**config.mk**
```make
export PLATFORM = asap7
export DESIGN_NAME = axi_csr_irq_ctrl
export DESIGN_NICKNAME = d
export VERILOG_FILES = /design/src/rtl/axi_csr_irq_ctrl.sv
export SDC_FILE = /design/constraint.sdc
export NUM_CORES = 1
export LEC_CHECK = 0
export BUFFER_PORTS_ARGS = -buffer_cell BUFx4_ASAP7_75t_R
export CAP_MARGIN = 30
export CORE_ASPECT_RATIO = 0.5
export CORE_MARGIN = 1
export CORE_UTILIZATION = 45
export CORNER = TC
export DETAILED_ROUTE_END_ITERATION = 8
export GPL_TIMING_DRIVEN = 0
export PLACE_DENSITY = 0.74
export SYNTH_ARGS = -nofsm -noshare
export SYNTH_HDL_FRONTEND = slang
export SYNTH_SLANG_ARGS = --single-unit
```
**constraint.sdc**
```tcl
# times in ps, capacitances in fF
create_clock -name clk_axi -period 517 [get_ports clk_axi]
set_clock_uncertainty 15 [all_clocks]
set_input_delay 129.25 -clock clk_axi [delete_from_list [all_inputs] [get_ports clk_axi]]
set_output_delay 129.25 -clock clk_axi [all_outputs]
set_load 1 [all_outputs]
```
**src/rtl/axi_csr_irq_ctrl.sv**
```systemverilog
// Router CSR block with per-VC edge-triggered interrupts; one response per request, exactly 1 cycle later.
// Never backpressures (req_ready tied high); back-to-back requests each get their own response.
module axi_csr_irq_ctrl #(
  parameter int unsigned ROUTER_X_ID = 0,
  parameter int unsigned ROUTER_Y_ID = 0,
  parameter int          N_VC        = 3,
  parameter logic [31:0] VERSION     = 32'h0002_0000,
  parameter int          ADDR_W      = 8
) (
  input  logic               clk_axi,
  input  logic               arst_axi,
  input  logic               req_valid,
  input  logic               req_wr,
  input  logic [ADDR_W-1:0]  req_addr,
  input  logic [31:0]        req_wdata,
  output logic               req_ready,
  output logic               resp_valid,
  output logic               resp_error,
  output logic [31:0]        resp_rdata,
  input  logic [N_VC-1:0]    empty_rd_bff_i,
  input  logic [N_VC-1:0]    full_rd_bff_i,
  input  logic [N_VC*16-1:0] fifo_ocup_rd_bff_i,
  output logic [N_VC-1:0]    irq_vcs_o,
  output logic               irq_o
);

  localparam logic [ADDR_W-1:0] A_VERSION  = ADDR_W'(32'h00);
  localparam logic [ADDR_W-1:0] A_ROUTER_X = ADDR_W'(32'h04);
  localparam logic [ADDR_W-1:0] A_ROUTER_Y = ADDR_W'(32'h08);
  localparam logic [ADDR_W-1:0] A_IRQ_RAW  = ADDR_W'(32'h0C);
  localparam logic [ADDR_W-1:0] A_IRQ_PEND = ADDR_W'(32'h10);
  localparam logic [ADDR_W-1:0] A_IRQ_MASK = ADDR_W'(32'h14);
  localparam logic [ADDR_W-1:0] A_IRQ_MODE = ADDR_W'(32'h18);
  localparam logic [ADDR_W-1:0] A_ERR_CNT  = ADDR_W'(32'h1C);

  logic [N_VC-1:0] r_pend;
  logic [N_VC-1:0] r_mask;
  logic [N_VC-1:0] r_mode;
  logic [N_VC-1:0] r_src_ff;
  logic [N_VC-1:0] r_irq_vcs;
  logic            r_irq;
  logic [15:0]     r_err_cnt;
  logic            r_resp_vld;
  logic            r_resp_err;
  logic [31:0]     r_resp_rdata;

  logic            w_hit;
  logic            w_ro;
  logic [31:0]     w_rdata;
  logic            w_err;
  logic            w_wr_ok;
  logic [N_VC-1:0] w_src;
  logic [N_VC-1:0] w_rise;
  logic [N_VC-1:0] w_clr;
  logic [N_VC-1:0] w_pend_nxt;
  logic [N_VC-1:0] w_mask_nxt;
  logic            w_unused;

  assign w_unused = ^req_wdata[31:N_VC];

  assign w_src  = (r_mode & full_rd_bff_i) | (~r_mode & ~empty_rd_bff_i);
  assign w_rise = w_src & ~r_src_ff;

  always_comb begin
    w_hit   = 1'b0;
    w_ro    = 1'b0;
    w_rdata = '0;
    case (req_addr)
      A_VERSION:  begin w_hit = 1'b1; w_ro = 1'b1; w_rdata = VERSION; end
      A_ROUTER_X: begin w_hit = 1'b1; w_ro = 1'b1; w_rdata = 32'(ROUTER_X_ID); end
      A_ROUTER_Y: begin w_hit = 1'b1; w_ro = 1'b1; w_rdata = 32'(ROUTER_Y_ID); end
      A_IRQ_RAW:  begin w_hit = 1'b1; w_ro = 1'b1; w_rdata = 32'(w_src); end
      A_IRQ_PEND: begin w_hit = 1'b1; w_rdata = 32'(r_pend); end
      A_IRQ_MASK: begin w_hit = 1'b1; w_rdata = 32'(r_mask); end
      A_IRQ_MODE: begin w_hit = 1'b1; w_rdata = 32'(r_mode); end
      A_ERR_CNT:  begin w_hit = 1'b1; w_ro = 1'b1; w_rdata = {16'h0, r_err_cnt}; end
      default:    ;
    endcase
    for (int i = 0; i < N_VC; i++) begin
      if (req_addr == ADDR_W'(32'h20 + 32'(4 * i))) begin
        w_hit   = 1'b1;
        w_ro    = 1'b1;
        w_rdata = {16'h0, fifo_ocup_rd_bff_i[16*i +: 16]};
      end
    end
  end

  // ERR_CNT is read-only but its write (any data) is the clear command, not an error.
  assign w_err   = (req_addr[1:0] != 2'b00) | ~w_hit | (req_wr & w_ro & (req_addr != A_ERR_CNT));
  assign w_wr_ok = req_valid & req_wr & ~w_err;
  assign w_clr   = (w_wr_ok && req_addr == A_IRQ_PEND) ? req_wdata[N_VC-1:0] : '0;

  // Set wins over W1C clear when both land in the same cycle.
  assign w_pend_nxt = (r_pend & ~w_clr) | w_rise;
  assign w_mask_nxt = (w_wr_ok && req_addr == A_IRQ_MASK) ? req_wdata[N_VC-1:0] : r_mask;

  always_ff @(posedge clk_axi or posedge arst_axi) begin
    if (arst_axi) begin
      r_pend       <= '0;
      r_mask       <= '0;
      r_mode       <= '0;
      r_src_ff     <= '0;
      r_irq_vcs    <= '0;
      r_irq        <= 1'b0;
      r_err_cnt    <= '0;
      r_resp_vld   <= 1'b0;
      r_resp_err   <= 1'b0;
      r_resp_rdata <= '0;
    end else begin
      r_src_ff  <= w_src;
      r_pend    <= w_pend_nxt;
      r_mask    <= w_mask_nxt;
      r_irq_vcs <= w_pend_nxt & w_mask_nxt;
      r_irq     <= |(w_pend_nxt & w_mask_nxt);
      if (w_wr_ok && req_addr == A_IRQ_MODE) r_mode <= req_wdata[N_VC-1:0];
      if (w_wr_ok && req_addr == A_ERR_CNT) begin
        r_err_cnt <= '0;
      end else if (req_valid && w_err && r_err_cnt != 16'hFFFF) begin
        r_err_cnt <= r_err_cnt + 16'd1;
      end
      r_resp_vld   <= req_valid;
      r_resp_err   <= req_valid & w_err;
      r_resp_rdata <= (req_valid && !req_wr && !w_err) ? w_rdata : '0;
    end
  end

  assign req_ready  = 1'b1;
  assign resp_valid = r_resp_vld;
  assign resp_error = r_resp_err;
  assign resp_rdata = r_resp_rdata;
  assign irq_vcs_o  = r_irq_vcs;
  assign irq_o      = r_irq;

endmodule

```
**asap7_excerpts/config.mk**
```make
# Excerpt of asap7/config.mk
# The design's config.mk overrides what is set with ?=.
export DONT_USE_CELLS          = *x1p*_ASAP7* *xp*_ASAP7*
export DONT_USE_CELLS          += SDF* ICG*
export MIN_ROUTING_LAYER       ?= M2
export MIN_CLK_ROUTING_LAYER   ?= M4
export MAX_ROUTING_LAYER       ?= M7
```
**asap7_excerpts/tech.lef**
```lef
# Excerpt of asap7/lef/asap7_tech_1x_201209.lef
LAYER M1
  TYPE ROUTING ;
  DIRECTION VERTICAL ;
  PITCH 0.036 ;
  WIDTH 0.018 ;
END M1
LAYER M2
  TYPE ROUTING ;
  DIRECTION HORIZONTAL ;
  WIDTH 0.018 ;
  PITCH 0.045 0.036 ;
END M2
LAYER M3
  TYPE ROUTING ;
  DIRECTION VERTICAL ;
  PITCH 0.036 ;
  WIDTH 0.018 ;
END M3
LAYER M4
  TYPE ROUTING ;
  DIRECTION HORIZONTAL ;
  PITCH 0.048 ;
  WIDTH 0.024 ;
END M4
LAYER M5
  TYPE ROUTING ;
  DIRECTION VERTICAL ;
  PITCH 0.048 ;
  WIDTH 0.024 ;
END M5
LAYER M6
  TYPE ROUTING ;
  DIRECTION HORIZONTAL ;
  PITCH 0.064 ;
  WIDTH 0.032 ;
END M6
LAYER M7
  TYPE ROUTING ;
  DIRECTION VERTICAL ;
  PITCH 0.064 ;
  WIDTH 0.032 ;
  TYPE ROUTING ;
  DIRECTION VERTICAL ;
END M7
# Excerpt of asap7/lef/asap7sc7p5t_28_R_1x_220121a.lef
SITE asap7sc7p5t
  CLASS CORE ;
  SIZE 0.054 BY 0.270 ;
END asap7sc7p5t
```
**asap7_excerpts/setRC.tcl**
```tcl
# Excerpt of asap7/setRC.tcl
# Resistance in kohm and capacitance in fF, per um of wire. Final timing uses extracted values instead.
set_layer_rc -layer M2 -resistance 4.62311E-02 -capacitance 1.84542E-01
set_layer_rc -layer M3 -resistance 3.63251E-02 -capacitance 1.53955E-01
set_layer_rc -layer M4 -resistance 2.03083E-02 -capacitance 1.89434E-01
set_layer_rc -layer M5 -resistance 1.93005E-02 -capacitance 1.71593E-01
set_layer_rc -layer M6 -resistance 1.18619E-02 -capacitance 1.76146E-01
set_layer_rc -layer M7 -resistance 1.25311E-02 -capacitance 1.47030E-01
set_wire_rc -signal -resistance 3.23151E-02 -capacitance 1.73323E-01
set_wire_rc -clock -resistance 5.13971E-02 -capacitance 1.44549E-01
```
**asap7_excerpts/cells.lib**
```liberty
/* Excerpt of the cell library that the flow read, with its values unchanged. Cells: for some kinds
   of gate, the type with the most total area after synthesis of the first run. It also covers part
   of the worst setup path after layout of the first run. Some of that path's arcs have their delay
   table, with only the index points near the path's slews and loads. Where several tables fit an
   arc's edges, the slowest sets its delay; tables that set no delay on this path are left out.
   Further tables are examples, with their first few index points only. Units and nominal
   conditions, the same in each file, are given once. Other cells, attributes and tables are
   omitted. */
/* asap7/lib/NLDM/asap7sc7p5t_AO_RVT_TT_nldm_211120.lib.gz */
library (asap7sc7p5t_AO_RVT_TT_nldm_211120) {
  delay_model : table_lookup;
  capacitive_load_unit (1,ff);
  leakage_power_unit : "1pW";
  time_unit : "1ps";
  voltage_unit : "1V";
  input_threshold_pct_fall : 50;
  input_threshold_pct_rise : 50;
  nom_temperature : 25;
  nom_voltage : 0.7;
  output_threshold_pct_fall : 50;
  output_threshold_pct_rise : 50;
  slew_lower_threshold_pct_fall : 10;
  slew_lower_threshold_pct_rise : 10;
  slew_upper_threshold_pct_fall : 90;
  slew_upper_threshold_pct_rise : 90;
  operating_conditions (PVT_0P7V_25C) {
    process : 1;
    temperature : 25;
    voltage : 0.7;
  }
  lu_table_template (delay_template_7x7_x1) {
    variable_1 : input_net_transition;
    variable_2 : total_output_net_capacitance;
  }
  cell (AO22x1_ASAP7_75t_R) {
    area : 0.13122;
    leakage_power () {
      value : 109.675;
    }
    pin (Y) {
      direction : output;
      function : "(A1 * A2) + (B1 * B2)";
      max_capacitance : 46.08;
    }
    pin (A1) {
      direction : input;
      capacitance : 0.373286;
      rise_capacitance : 0.373286;
      fall_capacitance : 0.372736;
    }
    pin (A2) {
      direction : input;
      capacitance : 0.408576;
      rise_capacitance : 0.404259;
      fall_capacitance : 0.408576;
    }
    pin (B1) {
      direction : input;
      capacitance : 0.396932;
      rise_capacitance : 0.396932;
      fall_capacitance : 0.391589;
    }
    pin (B2) {
      direction : input;
      capacitance : 0.423442;
      rise_capacitance : 0.423442;
      fall_capacitance : 0.423239;
    }
  }
  cell (AO32x1_ASAP7_75t_R) {
    area : 0.11664;
    pin (Y) {
      direction : output;
      function : "(A1 * A2 * A3) + (B1 * B2)";
      max_capacitance : 46.08;
      timing () {
        related_pin : "A3";
        timing_sense : positive_unate;
        timing_type : combinational;
        when : "(A1 * A2 * B1 * !B2)";
        cell_fall (delay_template_7x7_x1) {
          index_1 ("20, 40");
          index_2 ("1.44, 2.88");
          values ( \
            "37.3671, 43.119", \
            "42.5311, 48.2796" \
          );
        }
      }
    }
    pin (A1) {
      direction : input;
      capacitance : 0.502399;
      rise_capacitance : 0.498511;
      fall_capacitance : 0.502399;
    }
    pin (A2) {
      direction : input;
      capacitance : 0.416872;
      rise_capacitance : 0.416872;
      fall_capacitance : 0.413182;
    }
    pin (A3) {
      direction : input;
      capacitance : 0.465327;
      rise_capacitance : 0.465327;
      fall_capacitance : 0.461051;
    }
    pin (B1) {
      direction : input;
      capacitance : 0.443051;
      rise_capacitance : 0.443051;
      fall_capacitance : 0.443037;
    }
    pin (B2) {
      direction : input;
      capacitance : 0.401133;
      rise_capacitance : 0.401133;
      fall_capacitance : 0.395474;
    }
  }
}
/* asap7/lib/NLDM/asap7sc7p5t_INVBUF_RVT_TT_nldm_220122.lib.gz */
library (asap7sc7p5t_INVBUF_RVT_TT_nldm_211120) {
  lu_table_template (delay_template_7x7_x1) {
    variable_1 : input_net_transition;
    variable_2 : total_output_net_capacitance;
  }
  cell (BUFx4_ASAP7_75t_R) {
    area : 0.10206;
    pin (Y) {
      direction : output;
      function : "A";
      max_capacitance : 184.32;
      timing () {
        related_pin : "A";
        timing_sense : positive_unate;
        timing_type : combinational;
        cell_rise (delay_template_7x7_x1) {
          index_1 ("5, 10");
          index_2 ("2.88, 5.76");
          values ( \
            "23.7587, 27.5835", \
            "25.4088, 29.4016" \
          );
        }
      }
    }
    pin (A) {
      direction : input;
      capacitance : 0.538751;
      rise_capacitance : 0.538751;
      fall_capacitance : 0.538594;
    }
  }
  cell (INVx1_ASAP7_75t_R) {
    area : 0.04374;
    leakage_power () {
      value : 51.1588;
    }
    pin (Y) {
      direction : output;
      function : "!A";
      max_capacitance : 46.08;
    }
    pin (A) {
      direction : input;
      capacitance : 0.619928;
      rise_capacitance : 0.619928;
      fall_capacitance : 0.619647;
    }
  }
}
/* asap7/lib/NLDM/asap7sc7p5t_OA_RVT_TT_nldm_211120.lib.gz */
library (asap7sc7p5t_OA_RVT_TT_nldm_211120) {
  lu_table_template (delay_template_7x7_x1) {
    variable_1 : input_net_transition;
    variable_2 : total_output_net_capacitance;
  }
  cell (OA21x2_ASAP7_75t_R) {
    area : 0.10206;
    leakage_power () {
      value : 177.822;
    }
    pin (Y) {
      direction : output;
      function : "(A1 * B) + (A2 * B)";
      max_capacitance : 92.16;
      timing () {
        related_pin : "B";
        timing_sense : positive_unate;
        timing_type : combinational;
        when : "(A1 * !A2)";
        cell_rise (delay_template_7x7_x1) {
          index_1 ("20, 40");
          index_2 ("1.44, 2.88");
          values ( \
            "25.2324, 28.9025", \
            "29.2952, 33.0099" \
          );
        }
      }
    }
    pin (A1) {
      direction : input;
      capacitance : 0.554684;
      rise_capacitance : 0.547145;
      fall_capacitance : 0.554684;
    }
    pin (A2) {
      direction : input;
      capacitance : 0.584891;
      rise_capacitance : 0.583924;
      fall_capacitance : 0.584891;
    }
    pin (B) {
      direction : input;
      capacitance : 0.572654;
      rise_capacitance : 0.572654;
      fall_capacitance : 0.565111;
    }
  }
}
/* asap7/lib/NLDM/asap7sc7p5t_SEQ_RVT_TT_nldm_220123.lib */
library (asap7sc7p5t_SEQ_RVT_TT_nldm_220123) {
  power_lut_template (passive_power_template_7x1) {
    variable_1 : input_transition_time;
  }
  cell (DFFASRHQNx1_ASAP7_75t_R) {
    area : 0.37908;
    leakage_power () {
      value : 288.555;
    }
    pin (QN) {
      direction : output;
      function : "IQN";
      max_capacitance : 46.08;
    }
    pin (CLK) {
      direction : input;
      capacitance : 0.462899;
      rise_capacitance : 0.462899;
      fall_capacitance : 0.461096;
      internal_power () {
        when : "(!D * !RESETN * !SETN * !QN)";
        rise_power (passive_power_template_7x1) {
          index_1 ("5, 10");
          values ( \
            "0.267014, 0.264108" \
          );
        }
      }
    }
    pin (D) {
      direction : input;
      capacitance : 0.561679;
      rise_capacitance : 0.561679;
      fall_capacitance : 0.558755;
    }
    pin (RESETN) {
      direction : input;
      capacitance : 0.73979;
      rise_capacitance : 0.73979;
      fall_capacitance : 0.737324;
    }
    pin (SETN) {
      direction : input;
      capacitance : 1.07945;
      rise_capacitance : 1.07724;
      fall_capacitance : 1.07945;
    }
    ff (IQN,IQNN) {
      clear : "!SETN";
      clocked_on : "CLK";
      next_state : "!D";
      preset : "!RESETN";
    }
  }
}
/* asap7/lib/NLDM/asap7sc7p5t_SIMPLE_RVT_TT_nldm_211120.lib.gz */
library (asap7sc7p5t_SIMPLE_RVT_TT_nldm_211120) {
  lu_table_template (delay_template_7x7_x1) {
    variable_1 : input_net_transition;
    variable_2 : total_output_net_capacitance;
  }
  cell (AND3x1_ASAP7_75t_R) {
    area : 0.08748;
    pin (Y) {
      direction : output;
      function : "(A * B * C)";
      max_capacitance : 46.08;
      timing () {
        related_pin : "C";
        timing_sense : positive_unate;
        timing_type : combinational;
        cell_rise (delay_template_7x7_x1) {
          index_1 ("10, 20, 40");
          index_2 ("5.76, 11.52, 23.04");
          values ( \
            "46.3021, 69.1707, 114.61", \
            "48.0218, 70.8849, 116.319", \
            "51.1692, 74.0579, 119.489" \
          );
        }
      }
    }
    pin (A) {
      direction : input;
      capacitance : 0.589755;
      rise_capacitance : 0.589102;
      fall_capacitance : 0.589755;
    }
    pin (B) {
      direction : input;
      capacitance : 0.553015;
      rise_capacitance : 0.553015;
      fall_capacitance : 0.541101;
    }
    pin (C) {
      direction : input;
      capacitance : 0.55229;
      rise_capacitance : 0.55229;
      fall_capacitance : 0.539277;
    }
  }
  cell (NOR3x1_ASAP7_75t_R) {
    area : 0.16038;
    pin (Y) {
      direction : output;
      function : "(!A * !B * !C)";
      max_capacitance : 46.08;
      timing () {
        related_pin : "C";
        timing_sense : negative_unate;
        timing_type : combinational;
        cell_fall (delay_template_7x7_x1) {
          index_1 ("10, 20, 40");
          index_2 ("2.88, 5.76, 11.52");
          values ( \
            "21.0258, 30.6595, 49.614", \
            "24.4035, 34.028, 52.8064", \
            "31.5475, 41.219, 59.9413" \
          );
        }
      }
    }
    pin (A) {
      direction : input;
      capacitance : 1.31584;
      rise_capacitance : 1.31584;
      fall_capacitance : 1.31276;
    }
    pin (B) {
      direction : input;
      capacitance : 1.27821;
      rise_capacitance : 1.22697;
      fall_capacitance : 1.27821;
    }
    pin (C) {
      direction : input;
      capacitance : 1.2352;
      rise_capacitance : 1.17855;
      fall_capacitance : 1.2352;
    }
  }
}
```
# Word-level counts from Yosys, hierarchy flattened
# Index checks and enable logic that the tools add are counted.
word_totals:
  output_inout_bits: 39
  elab_cells: 76
  register_bits: 66
  input_bits: 98
op_classes:
  eq_ne: 12
  reduce_logical: 16
  n_addsub: 1
  mux: 17
  n_bitwise: 20
op_table:
  columns: ["operator", "count"]
  rows:
  - ["two-way mux 32 bit", 4]
  - ["one-hot mux 18 bit (6 select lines)", 1]
  - ["equality test 8 x 5 -> 1 bit, second input constant", 4]
  - ["two-way mux 16 bit", 2]
  - ["equality test 8 x 6 -> 1 bit, second input constant", 3]
  - ["adder 16 x 1 -> 16 bit, second input constant", 1]
  - ["equality test 8 x 4 -> 1 bit, second input constant", 2]
  - ["!= test 16 bit, second input constant", 1]
  - ["bitwise AND 3 bit", 5]
  - ["NOT 3 bit", 4]
  - ["equality test 8 x 3 -> 1 bit, second input constant", 1]
  - ["logical AND 1 bit", 8]
  - ["logical NOT 8 bit", 1]
  - ["two-way mux 1 bit", 8]
  - ["!= test 8 x 5 -> 1 bit, second input constant", 1]
  - ["OR reduction 8 bit", 1]
  - ["two-way mux 3 bit", 2]
  - ["bitwise OR 3 bit", 2]
  - ["bitwise AND 1 bit", 5]
  - ["OR reduction 5 bit", 1]
  - ["nonzero test 2 bit", 2]
  - ["OR reduction 3 bit", 1]
  - ["logical NOT 1 bit", 2]
  - ["NOT 1 bit", 2]
  - ["bitwise OR 1 bit", 2]

# Longest topological paths before layout
# Gate-level depths: netlist of the first run.
depth:
  ltp_word: 18
  mapped_depth: 7
  depth_no_buf: 6

# Worst setup path after synthesis of the first run
# Ideal clock, no wire load.
synth_path:
  path_type: "in2reg"
  from: "input port req_addr[7]"
  to: "register r_err_cnt[10]"
  path_stages: 7
  path_buffers: 2
  slack_ps: 138.0
  setup_time_ps: 8.5
  arrival_time_ps: 355.5
  required_ps: 493.5
  cell_sequence: "OR4x1 OR3x1 BUFx3 OR3x1 BUFx3 AND2x2 OA211x2"
synth_between:
  elab_chain_len: 13
  word_cells_on_any_way: 34
  classes_between: "eq/ne (11); mux (9); bitwise (7); reduce/logical (7)"
synth_lines:
  columns: ["element", "line", "source"]
  rows:
  - ["start: declaration", "14", "input logic [ADDR_W-1:0] req_addr,"]
  - ["equality test 8 x 5 -> 1 bit, or another cell as far along", "68, 116", null]
  - ["OR reduction 5 bit (no line) / OR reduction 8 bit (equally long branches)", null, null]
  - ["two-way mux 1 bit", "68", "case (req_addr)"]
  - ["two-way mux 1 bit (3 in a row)", "80", "if (req_addr == ADDR_W'(32'h20 + 32'(4 * i))) begin"]
  - ["bitwise AND 1 bit / NOT 1 bit (equally long branches)", "89", "assign w_err = (req_addr[1:0] != 2'b00) | ~w_hit | (req_wr & w_ro & (req_addr != A_ERR_CNT));"]
  - ["bitwise AND 1 bit / bitwise OR 1 bit (equally long branches)", "89", null]
  - ["bitwise OR 1 bit", "89", null]
  - ["NOT 1 bit", "90", "assign w_wr_ok = req_valid & req_wr & ~w_err;"]
  - ["bitwise AND 1 bit", "90", null]
  - ["logical AND 1 bit", "116", "if (w_wr_ok && req_addr == A_ERR_CNT) begin"]
  - ["two-way mux 16 bit / nonzero test 2 bit (equally long branches)", null, null]
  - ["end signal: assignment", "119", "r_err_cnt <= r_err_cnt + 16'd1;"]
  - ["end: declaration", "42", "logic [15:0] r_err_cnt;"]
# Several ways; a longest one is shown, not always the timed one.
# A chain may end at the register's enable or synchronous reset.

# Final worst setup path of the first run
layout_path:
  from: "input port req_addr[4]"
  to: "register r_resp_rdata[14] (netlist: resp_rdata[14])"
layout_between:
  elab_chain_len: 12
  word_cells_on_any_way: 34
  classes_between: "eq/ne (11); mux (13); bitwise (5); reduce/logical (5)"
layout_lines:
  columns: ["element", "line", "source"]
  rows:
  - ["equality test 8 x 5 -> 1 bit, or another cell as far along", "68", null]
  - ["OR reduction 5 bit (no line) / OR reduction 8 bit (equally long branches)", null, null]
  - ["two-way mux 1 bit", "68", null]
  - ["two-way mux 1 bit (3 in a row)", "80", null]
  - ["bitwise AND 1 bit / NOT 1 bit (equally long branches)", "89", null]
  - ["bitwise AND 1 bit / bitwise OR 1 bit (equally long branches)", "89", null]
  - ["bitwise OR 1 bit", "89", null]
  - ["logical NOT 1 bit", "123", "r_resp_rdata <= (req_valid && !req_wr && !w_err) ? w_rdata : '0;"]
  - ["logical AND 1 bit", "123", null]
  - ["two-way mux 32 bit *", "123", null]
  - ["end signal: assignment", "123", null]
  - ["end: declaration", "45", "logic [31:0] r_resp_rdata;"]
# Mark *: on every way between the ends. The rest lies on a longest branch, timed or not.

# Cells and area after synthesis of the first run, for the excerpt's cell types
synth_cells_by_type:
  columns: ["lib_cell", "count", "area_um2"]
  rows:
  - ["DFFASRHQNx1", 51, 19.333]
  - ["AO22x1", 24, 3.149]
  - ["INVx1", 62, 2.712]
  - ["OA21x2", 25, 2.552]
  - ["AND3x1", 16, 1.400]
  - ["NOR3x1", 4, 0.642]
  - ["AO32x1", 2, 0.233]
  - ["types not in the excerpt (24)", 149, 16.169]
  - ["all cells", 333, 46.189]

# Worst setup path after layout of the first run, arc by arc
# Loads are pin plus wire capacitance. Wire resistance can move a delay away from a plain table lookup.
layout_launch:
  path_type: "in2reg"
  input_arrival_ps: 129.2
layout_path_arcs:
  columns: ["lib_cell", "arc", "edges", "wire_delay_in_ps", "input_slew_ps", "fanout", "load_cap_fF", "arc_delay_ps"]
  rows:
  - ["BUFx4", "A -> Y", "rise -> rise", 0.0, 0.1, 3, 2.77, 21.9]
  - ["NOR3x1", "C -> Y", "rise -> fall", 0.3, 13.4, 6, 3.64, 24.5]
  - ["AO32x1", "A3 -> Y", "fall -> fall", 0.3, 35.2, 3, 2.59, 45.8]
  - ["BUFx2", "A -> Y", "fall -> fall", 0.2, 24.6, 10, 9.36, 38.7]
  - ["NOR2x1", "B -> Y", "fall -> rise", 0.4, 38.8, 1, 0.61, 14.8]
  - ["AND3x1", "C -> Y", "rise -> rise", 0.0, 17.4, 8, 5.94, 47.8]
  - ["BUFx2", "A -> Y", "rise -> rise", 1.1, 59.2, 10, 7.28, 43.2]
  - ["OA21x2", "B -> Y", "rise -> rise", 1.5, 38.3, 1, 0.62, 26.8]
layout_capture:
  arrival_time_ps: 396.7
  required_ps: 545.0
  slack_ps: 148.3

==> impl_results.md, run 1 <==
* Result of the run: finished clean
* Sequential share of power at 41.1%
* Worst endpoint required time at 545 ps
* P_sw at 0.0000728 W
* DRC violation count after routing at 0
* Number of synthesized register bits at 51
* Share of the synthesized netlist area taken by xor and xnor gates at 0.347%
* Critical Setup Path Class: in -> reg
* Element type at the critical path end: register
* Clock Power Share at 33.1%
* Register area share after synthesis at 41.9%
* Final worst path period need at 369 ps
* Maximum number of pins on one net before global-route repair at 25
* Placed cell count at 543
* Die outline height at 9.16 um
* Initial core utilization at 46.2%
* Cell accounting for the most synthesized area: DFFASRHQNx1_ASAP7_75t_R
* Compound-gate portion of the synthesized area at 26.3%
* Unrepaired setup endpoints after global routing: false
* Number of different library cells in the post-synthesis netlist at 31
* Fraction of synthesis flops using an asynchronous set or reset pin at 100%
* IR Drop Worst-Case VDD at 0.00141 V
* Nets@finish at 596
* Cell seen most often among critical-path stages: BUFx2_ASAP7_75t_R
* Top post-synthesis cells by count: INVx1_ASAP7_75t_R (62), DFFASRHQNx1_ASAP7_75t_R (51), OA21x2_ASAP7_75t_R (25)
* Startpoint of the worst setup timing path: req_addr[4]
* Share of cells above drive strength 1 at 40.5%
* Number of standard cells in the final layout excluding fillers at 551
* Final routed wirelength across all metal layers at 1060 um
* Chip width at 16.3 um
* CTS Buf Count at 5
* Row Count at 26
* Final setup violation count at 0
* Source-to-sink clock delay at the later pin of the worst-skew pair at 60 ps
* Power density relative to cell area at 3540 nW/um^2
* Global-route usage over all layers at 8.81%
* Class of the tightest hold or removal check: in -> async
* Leakage power summed over all cells at 50.7 nW
* Half-perimeter wire length after placement at 855 um
* Adder-cell share of the synthesized area at 0%
* Crit-path leading delay family: buffers and inverters
* First-pass GRT wire length at 1700 um
* Portion of synthesized cell area occupied by the leading cell type at 41.9%
* Largest stage delay, worst path at 48 ps
* Cell Area, Placed at 60.4 sq um
* Drt initial violations at 120
* Cells along the critical path: BUFx4 > NOR3x1 > AO32x1 > BUFx2 > NOR2x1 > AND3x1 > BUFx2 > OA21x2
* 1st-pass router iterations at 3
* Slew headroom at 75.4%
* Count of H-tree levels built during CTS at 2
* Critical path peak fanout at 10
* Post-Layout Inst Area at 61.4 sq um
* Reg-to-Reg Start: r_err_cnt[1]
* Yosys synthesis warning count at 1
* Grt total ovfl at 0
* Slew at the pin with the worst max-slew slack at 78.7 ps
* Worst-case setup slack after placement at 85.4 ps
* Total of buffers placed on input and output ports at 91
* Clock-pin transition on the worst setup and hold timing paths at 32 ps
* Routed length per instance at 1.93 um
* Synthesized area divided by synthesized cell count at 0.139 sq um
* Final weighted congestion in routability-driven placement at 0.554
* Top FF cell, synth: DFFASRHQNx1_ASAP7_75t_R
* Final antenna diode count at 0
* Setup total negative slack at 0 ps
* Logic depth of the worst register-to-register path at 5
* Worst Setup Slack, final at 148 ps
* Number of instances in the synthesized netlist at 333
* Vias in the first global route at 3429
* Layout overhead on the synthesized area at 32.9%
* Hold-fix buffer count after cts at 0
* Reg-to-reg setup timing slack at 167 ps
* Resized cells post-CTS at 0
* Cell type of the slowest stage on the worst timing path: AND3x1_ASAP7_75t_R
* CTS tree: done
* Count of buffers added by post-CTS timing repair for setup at 0
* Final period utilization at 71.3%
* Max-cap violation count at 0
* Io pins at 137
* Sum of buffers and inverters on the critical path at 3
* Net switching fraction of the power at 33.5%
* Synth area leaders: DFFASRHQNx1_ASAP7_75t_R (42%), AO22x1_ASAP7_75t_R (6.8%), INVx1_ASAP7_75t_R (5.9%)
* Data arrival time of the critical path at 397 ps
* Setup crit end: resp_rdata[14]
* Final number of hold-violating endpoints at 0
* CP Depth at 8
* Crit Reg-Reg Endpoint: r_err_cnt[14]
* Total count of max-transition violations in the final report at 0
* Total number of clock tree sinks at 51
* Timing-limited maximum frequency at 2710 MHz
* Total number of vias at 3769
* Post-synth design cell area at 46.2 sq um
* Via-to-Cell Ratio at 6.84
* Clock buffer depth at 2
* Core Box Area at 100 sq um
* Synthesized-area fraction occupied by and/or/nand/nor cells at 20.7%
* Final antenna-violating net count at 0
* Sort of element at the start of the critical path: input pin
* Combinational cell fraction of total power at 25.7%
* Count leader, synth: INVx1_ASAP7_75t_R
* Internal power at 0.000145 W
* Root cell of the clock tree: BUFx4_ASAP7_75t_R
* Dominant combinational cell family by area after synthesis: compound AO/OA/AOI/OAI gates
* Die ar. at 150 sq um
[sequential cells by signal, indices dropped and copies added (netlist names)]
| register | cells |
|---|---|
| r_pend | 3 |
| resp_rdata | 17 |
| irq_o | 1 |
| resp_error | 1 |
| irq_vcs_o | 3 |
| resp_valid | 1 |
| r_src_ff | 3 |
| r_err_cnt | 16 |
| r_mode | 3 |
| r_mask | 3 |
[cells in the final DEF, fill, tap and decap left out, types with 12 or more instances in the layout]
cell / count
AND3x1_ASAP7_75t_R: 16
AO22x1_ASAP7_75t_R: 24
BUFx2_ASAP7_75t_R: 24
BUFx4_ASAP7_75t_R: 96
DFFASRHQNx1_ASAP7_75t_R: 51
INVx1_ASAP7_75t_R: 61
NOR2x1_ASAP7_75t_R: 15
OA21x2_ASAP7_75t_R: 25
OR3x1_ASAP7_75t_R: 12
TIEHIx1_ASAP7_75t_R: 52
TIELOx1_ASAP7_75t_R: 15
[how the worst min path moves through the flow]
stage | start | end | slack (ps) | cells past startpoint
2_1_floorplan | r_mode[1] | r_src_ff[1] | 58 | 2
3_3_place_gp | r_mode[1] | r_src_ff[1] | 63 | 2
3_5_place_dp | r_mode[1] | r_src_ff[1] | 63 | 2
4_1_cts | arst_axi | resp_rdata[12] | 60 | 2
5_1_grt | arst_axi | resp_rdata[11] | 58 | 2
6_report | arst_axi | resp_rdata[11] | 60 | 2
[routing by layer]
layer / routed length, um / share of wire [%] / global-route usage, % / vias up
M7: 0 / 0 / 0 / -
M6: 0 / 0 / 0 / 0
M5: 62 / 5.8 / 3.42 / 0
M4: 121 / 11 / 3.05 / 71
M3: 497 / 47 / 16.5 / 266
M2: 381 / 36 / 20.2 / 2004
M1: - / - / - / 1428
[metrics by stage]
step	hold WS, ps	utilization, %	power [W]
after floorplan	57.8	-	0.000125
after global placement	62.8	59.8	0.000145
after detailed placement	63.2	60.4	0.000147
after CTS	60.4	61.3	0.000218
after global routing	58.3	61.3	0.000225
final	59.5	61.3	0.000217
[layout make-up]
class | instances | area, sq um
fillers | 531 | 38.7
multi-input cells | 190 | 21.9
flip-flops and latches | 51 | 19.3
repair buffers | 93 | 9.87
tie cells | 67 | 2.93
inverters | 62 | 2.73
plain buffers | 28 | 2.16
well taps | 52 | 1.52
clock buffers | 7 | 0.889
clock inverters | 1 | 0.0729
[power by group through the flow]
stage	Sequential [W]	Clock [W]	Combinational, W
6_report	0.0000894	0.0000720	0.0000559
5_1_grt	0.0000898	0.0000761	0.0000587
4_1_cts	0.0000893	0.0000726	0.0000557
3_5_place_dp	0.0000918	0	0.0000555
3_3_place_gp	0.0000918	0	0.0000534
2_1_floorplan	0.0000909	0	0.0000341
[kinds of logic after synthesis]
logic type                after synthesis
other                                   2
buffers and inverters                  90
AOI/OAI and AO/OA                      89
xor gates and xnor gates                1
and+or+nand+nor                       100
DFF                                    51
(Power assumes the default switching activity.)
==> run 2: changes to the inputs <==
- clock period: 517 -> 340 ps (I/O delays scaled with it)
==> impl_results.md, run 2 (same netlist as run 1, synthesis figures left out) <==
* Worst-case setup slack after placement at -47.4 ps (-133 ps)
* Global-route usage over all layers at 8.88% (+0.071 points)
* Half-perimeter wire length after placement at 855 um (unchanged)
* Final number of hold-violating endpoints at 0 (unchanged)
* Critical path peak fanout at 10 (unchanged)
* First-pass GRT wire length at 1710 um (+0.65%)
* Worst Setup Slack, final at 6.94 ps (-141 ps)
* Slew at the pin with the worst max-slew slack at 79.5 ps (+0.796 ps)
* Reg-to-Reg Start: r_err_cnt[4]
* Die ar. at 150 sq um (unchanged)
* Initial core utilization at 46.2% (unchanged)
* Total number of clock tree sinks at 51 (unchanged)
* Cell Area, Placed at 60.4 sq um (unchanged)
* Clock buffer depth at 2 (unchanged)
* Most common library cell in the layout ignoring fill and taps: BUFx4_ASAP7_75t_R
* Element type at the critical path end: register
* Logic depth of the worst register-to-register path at 6 (+1)
* Class of the tightest hold or removal check: in -> async
* 1st-pass router iterations at 3 (unchanged)
* Count of H-tree levels built during CTS at 2 (unchanged)
* Setup total negative slack at 0 ps (unchanged)
* Final period utilization at 98.0%
* Clock-pin transition on the worst setup and hold timing paths at 31 ps (about the same)
* Data arrival time of the critical path at 362 ps (-35 ps)
* Leakage power summed over all cells at 52.0 nW (+2.4%)
* Via-to-Cell Ratio at 6.79 (-0.76%)
* Root cell of the clock tree: BUFx4_ASAP7_75t_R
* Post-Route Hold Slack at 16.0 ps (-43.5 ps)
* Chip width at 16.3 um (unchanged)
* Largest register FFs at 17 (unchanged)
* Startpoint of the worst setup timing path: r_err_cnt[4]
* DRC violation count after routing at 0 (unchanged)
* Final routed wirelength across all metal layers at 1080 um (+1.3%)
* Die outline height at 9.16 um (unchanged)
* Total number of vias at 3788 (+0.50%)
* Layout overhead on the synthesized area at 34.6%
* Source-to-sink clock delay at the later pin of the worst-skew pair at 60 ps (about the same)
* Timing-limited maximum frequency at 3000 MHz
* Final antenna diode count at 0 (unchanged)
* Grt total ovfl at 0 (unchanged)
* Setup crit end: r_err_cnt[5]
* Final worst path period need at 333 ps
* Vias in the first global route at 3444 (+0.44%)
* Final antenna-violating net count at 0 (unchanged)
* Total count of max-transition violations in the final report at 0 (unchanged)
* Total of buffers placed on input and output ports at 91 (unchanged)
* Worst endpoint required time at 369 ps (-177 ps)
* Max-cap violation count at 0 (unchanged)
* Final setup violation count at 0 (unchanged)
* Sort of element at the start of the critical path: register
* Nets@finish at 603 (+1.2%)
* Drt initial violations at 143 (+19%)
* Share of cells above drive strength 1 at 41.7% (+1.2 points)
* Maximum number of pins on one net before global-route repair at 25 (unchanged)
* Sum of internal, switching and leakage power at 0.000337 W (+55%)
* Most frequent cells in the layout: BUFx4_ASAP7_75t_R (96), INVx1_ASAP7_75t_R (61), TIEHIx1_ASAP7_75t_R (52)
* Reg-to-reg setup timing slack at 7 ps (-160 ps)
* CTS Buf Count at 5 (unchanged)
* Power density relative to cell area at 5430 nW/um^2 (+53%)
* Critical Setup Path Class: reg -> reg
* Core Box Area at 100 sq um (unchanged)
* Final weighted congestion in routability-driven placement at 0.554 (unchanged)
* CTS tree: done
* Unrepaired setup endpoints after global routing: false
* Result of the run: finished clean
* IR Drop Worst-Case VDD at 0.00211 V (+49%)
* Post-Layout Inst Area at 62.2 sq um (+1.2%)
* Routed length per instance at 1.93 um (about the same)
* Io pins at 137 (unchanged)
* Slew headroom at 75.2% (-0.25 points)
* Row Count at 26 (unchanged)
* Crit Reg-Reg Endpoint: r_err_cnt[5]
## run 2: changes by cell type in the layout (fill, tap and decap cells not counted), sizes merged
| cell | before | now |
|---|---|---|
| BUF | 128 | 135 |
## run 2: how the worst min path moves through the flow
stage | endpoint | slack, ps | cells past startpoint
after detailed placement | r_src_ff[1] | 63 | 2
final | resp_rdata[11] | 16 | 2
after CTS | resp_rdata[12] | 16 | 2
after global placement | r_src_ff[1] | 63 | 2
after global routing | resp_rdata[11] | 14 | 2
after floorplan | r_src_ff[1] | 58 | 2
## run 2: area by class of cell
type | instances | area, sq um
repair buffers | 100 | 10.5
tie cells | 67 | 2.93
multi-input cells | 190 | 22.0
fillers | 537 | 37.9
clock buffers | 7 | 0.889
flip-flops and latches | 51 | 19.3
plain buffers | 28 | 2.16
clock inverters | 1 | 0.0729
well taps | 52 | 1.52
inverters | 62 | 2.73
## run 2: stage by stage
step / util (%) / cells
after floorplan: - / 398
after global placement: 59.8 / 541
after detailed placement: 60.4 / 543
after CTS: 61.6 / 554
after global routing: 62.1 / 558
final: 62.1 / 558
## run 2: report_power, final
group / internal [W] / total, W / switching [W]
clock: 0.0000502 / 0.000110 / 0.0000597
sequential: 0.000125 / 0.000133 / 0.00000819
combinational: 0.0000493 / 0.0000942 / 0.0000449
total: 0.000225 / 0.000337 / 0.000113
## run 2: layer usage
metal  part of all wire (%)  wire (um)  GRT usage [%]
M7                        0          0              0
M6                        0          0              0
M5                      5.8         63           3.42
M4                       12        125           3.05
M3                       47        508           16.7
M2                       35        379           20.4
## run 2: what timing repair did
item,in CTS,in global routing
gates resized for setup,0,2
pin swaps,0,2
hold buffers,0,0
setup buffers,3,4
setup endpoints to repair,8,9
## run 2: critical path, stage by stage, from the launching register on
cell and delay [ps]:
DFFASRHQNx1_ASAP7_75t_R 66, OR5x1_ASAP7_75t_R 60, OR4x2_ASAP7_75t_R 60, OR3x2_ASAP7_75t_R 48
BUFx6f_ASAP7_75t_R 28, NAND2x1_ASAP7_75t_R 14, AND3x1_ASAP7_75t_R 25
==> run 3: changes to the inputs <==
==> constraint.sdc (replaced) <==
# times in ps, capacitances in fF
create_clock -name clk_axi -period 340 [get_ports clk_axi]
set_clock_uncertainty 15 [all_clocks]
set_input_delay 51 -clock clk_axi [delete_from_list [all_inputs] [get_ports clk_axi]]
set_output_delay 51 -clock clk_axi [all_outputs]
set_load 1 [all_outputs]
==> impl_results.md, run 3 (same netlist as run 1, synthesis figures left out) <==
* Cell Area, Placed at 60.4 sq um (unchanged)
* Max-cap violation count at 0 (unchanged)
* Worst-case setup slack after placement at -13.4 ps (+34.0 ps)
* Power density relative to cell area at 5430 nW/um^2 (about the same)
* Half-perimeter wire length after placement at 855 um (unchanged)
* Final setup violation count at 0 (unchanged)
* Global-route usage over all layers at 8.94% (+0.061 points)
* Result of the run: finished clean
* Total number of vias at 3767 (-0.55%)
* Total of buffers placed on input and output ports at 91 (unchanged)
* Class of the tightest hold or removal check: in -> reg
* Critical Setup Path Class: reg -> reg
* Timing-limited maximum frequency at 3020 MHz (+0.61%)
* Routed length per instance at 1.93 um (-0.26%)
* Grt total ovfl at 0 (unchanged)
* Critical path peak fanout at 9 (-1)
* Root cell of the clock tree: BUFx4_ASAP7_75t_R
* Maximum number of pins on one net before global-route repair at 25 (unchanged)
* Chip width at 16.3 um (unchanged)
* Total count of max-transition violations in the final report at 0 (unchanged)
* CTS tree: done
* DRC violation count after routing at 0 (unchanged)
* Post-Route Hold Slack at 3.10 ps (-12.9 ps)
* Element type at the critical path end: register
* Final antenna diode count at 0 (unchanged)
* Post-Layout Inst Area at 62.1 sq um (about the same)
* Initial core utilization at 46.2% (unchanged)
* Crit-path leading delay family: simple AND/OR/NAND/NOR gates
* Unrepaired setup endpoints after global routing: false
* IR Drop Worst-Case VDD at 0.00211 V (+0.22%)
* CTS Buf Count at 5 (unchanged)
* Die ar. at 150 sq um (unchanged)
* Vias in the first global route at 3468 (+0.70%)
* Placed cell count at 543 (unchanged)
* Most common library cell in the layout ignoring fill and taps: BUFx4_ASAP7_75t_R
* Core Box Area at 100 sq um (unchanged)
* Source-to-sink clock delay at the later pin of the worst-skew pair at 59 ps (about the same)
* Worst endpoint required time at 368 ps (about the same)
* Slew at the pin with the worst max-slew slack at 78.9 ps (-0.620 ps)
* First-pass GRT wire length at 1720 um (+0.64%)
* Leakage power summed over all cells at 51.9 nW (-0.16%)
* Io pins at 137 (unchanged)
* Final antenna-violating net count at 0 (unchanged)
* Slew headroom at 75.3% (+0.19 points)
* Sort of element at the start of the critical path: register
* Drt initial violations at 113 (-21%)
* Cell type of the slowest stage on the worst timing path: DFFASRHQNx1_ASAP7_75t_R
* Final number of hold-violating endpoints at 0 (unchanged)
* Clock-pin transition on the worst setup and hold timing paths at 28 ps (-2 ps)
* Count of H-tree levels built during CTS at 2 (unchanged)
* Cells along the critical path: OR5x1 > OR4x1 > NOR3x1 > OA21x2 > AO221x1
* Layout overhead on the synthesized area at 34.5% (about the same)
* Clock buffer depth at 2 (unchanged)
* Final routed wirelength across all metal layers at 1080 um (about the same)
* Fill cell count at 532 (-0.93%)
* Most frequent cells in the layout: BUFx4_ASAP7_75t_R (96), INVx1_ASAP7_75t_R (61), TIEHIx1_ASAP7_75t_R (52)
* Nets@finish at 605 (+0.33%)
* Sum of buffers and inverters on the critical path at 0 (-1)
* Data arrival time of the critical path at 359 ps (-3 ps)
* Largest stage delay, worst path at 66 ps (about the same)
* Row Count at 26 (unchanged)
* Final weighted congestion in routability-driven placement at 0.554 (unchanged)
* Via-to-Cell Ratio at 6.73 (-0.91%)
* Worst Setup Slack, final at 8.97 ps (+2.03 ps)
* Final worst path period need at 331 ps (-2.03 ps)
* Number of standard cells in the final layout excluding fillers at 560 (+0.36%)
* Total number of clock tree sinks at 51 (unchanged)
* Largest register FFs at 17 (unchanged)
* 1st-pass router iterations at 3 (unchanged)
* Die outline height at 9.16 um (unchanged)
* Share of cells above drive strength 1 at 41.5% (-0.16 points)
* Final period utilization at 97.4% (-0.60 points)
## run 3: cell types whose count changed in the layout (fill, tap and decap cells not counted)
cell	delta
BUFx2_ASAP7_75t_R	+3
BUFx3_ASAP7_75t_R	-1
NOR3x1_ASAP7_75t_R	+1
NOR3x2_ASAP7_75t_R	-1
OR4x1_ASAP7_75t_R	+1
OR4x2_ASAP7_75t_R	-1
## run 3: metrics by stage
step / util (%) / TNS (ps) / total power, W
6_report: 62.1 / 0 / 0.000338
2_1_floorplan: - / 0 / 0.000190
4_1_cts: 61.8 / 0 / 0.000337
5_1_grt: 62.1 / 0 / 0.000348
3_3_place_gp: 59.8 / -138 / 0.000221
3_5_place_dp: 60.4 / -168 / 0.000224
## run 3: layer usage
layer	wire length, um	global-route usage, %	vias up
M6	0	0	0
M3	508	16.8	258
M7	0	0	-
M1	-	-	1446
M4	121	3.02	72
M5	64	3.56	0
M2	384	20.4	1991
## run 3: power by group
part           internal [W]  switching, W
Sequential         0.000125    0.00000810
Clock             0.0000502     0.0000594
Combinational     0.0000494     0.0000452
## run 3: layout make-up
| cell class | count | area, sq um | area share [%] |
|---|---|---|---|
| Inverter | 62 | 2.73 | 4.39 |
| Tie cell | 67 | 2.93 | 4.72 |
| Multi-Input combinational cell | 190 | 21.9 | 35.2 |
| Buffer | 28 | 2.16 | 3.47 |
| Tap cell | 52 | 1.52 | 2.44 |
| Timing Repair Buffer | 102 | 10.6 | 17.1 |
| Clock buffer | 7 | 0.889 | 1.43 |
| Sequential cell | 51 | 19.3 | 31.1 |
| Clock inverter | 1 | 0.0729 | 0.117 |
## run 3: worst paths after layout
kind                                    from        endpoint  slack [ps]  depth (start not counted)
worst max-delay path            r_err_cnt[4]   r_err_cnt[14]           9                          5
worst min-delay path               req_valid      resp_valid           3                          2
worst max register to register  r_err_cnt[4]   r_err_cnt[14]           9                          5
worst min register to register     r_mode[1]     r_src_ff[1]          61                          2
max in group asynchronous           arst_axi      resp_valid         208                          6
min in group asynchronous           arst_axi  resp_rdata[11]          17                          4
## run 3: what timing repair did
action / 4_1_cts / 5_1_grt
pin swaps: 0 / 2
endpoints found under the setup margin: 8 / 8
hold endpoints to repair: 7 / 0
gates resized for setup: 0 / 0
hold buffers: 3 / 0
setup buffers: 3 / 3
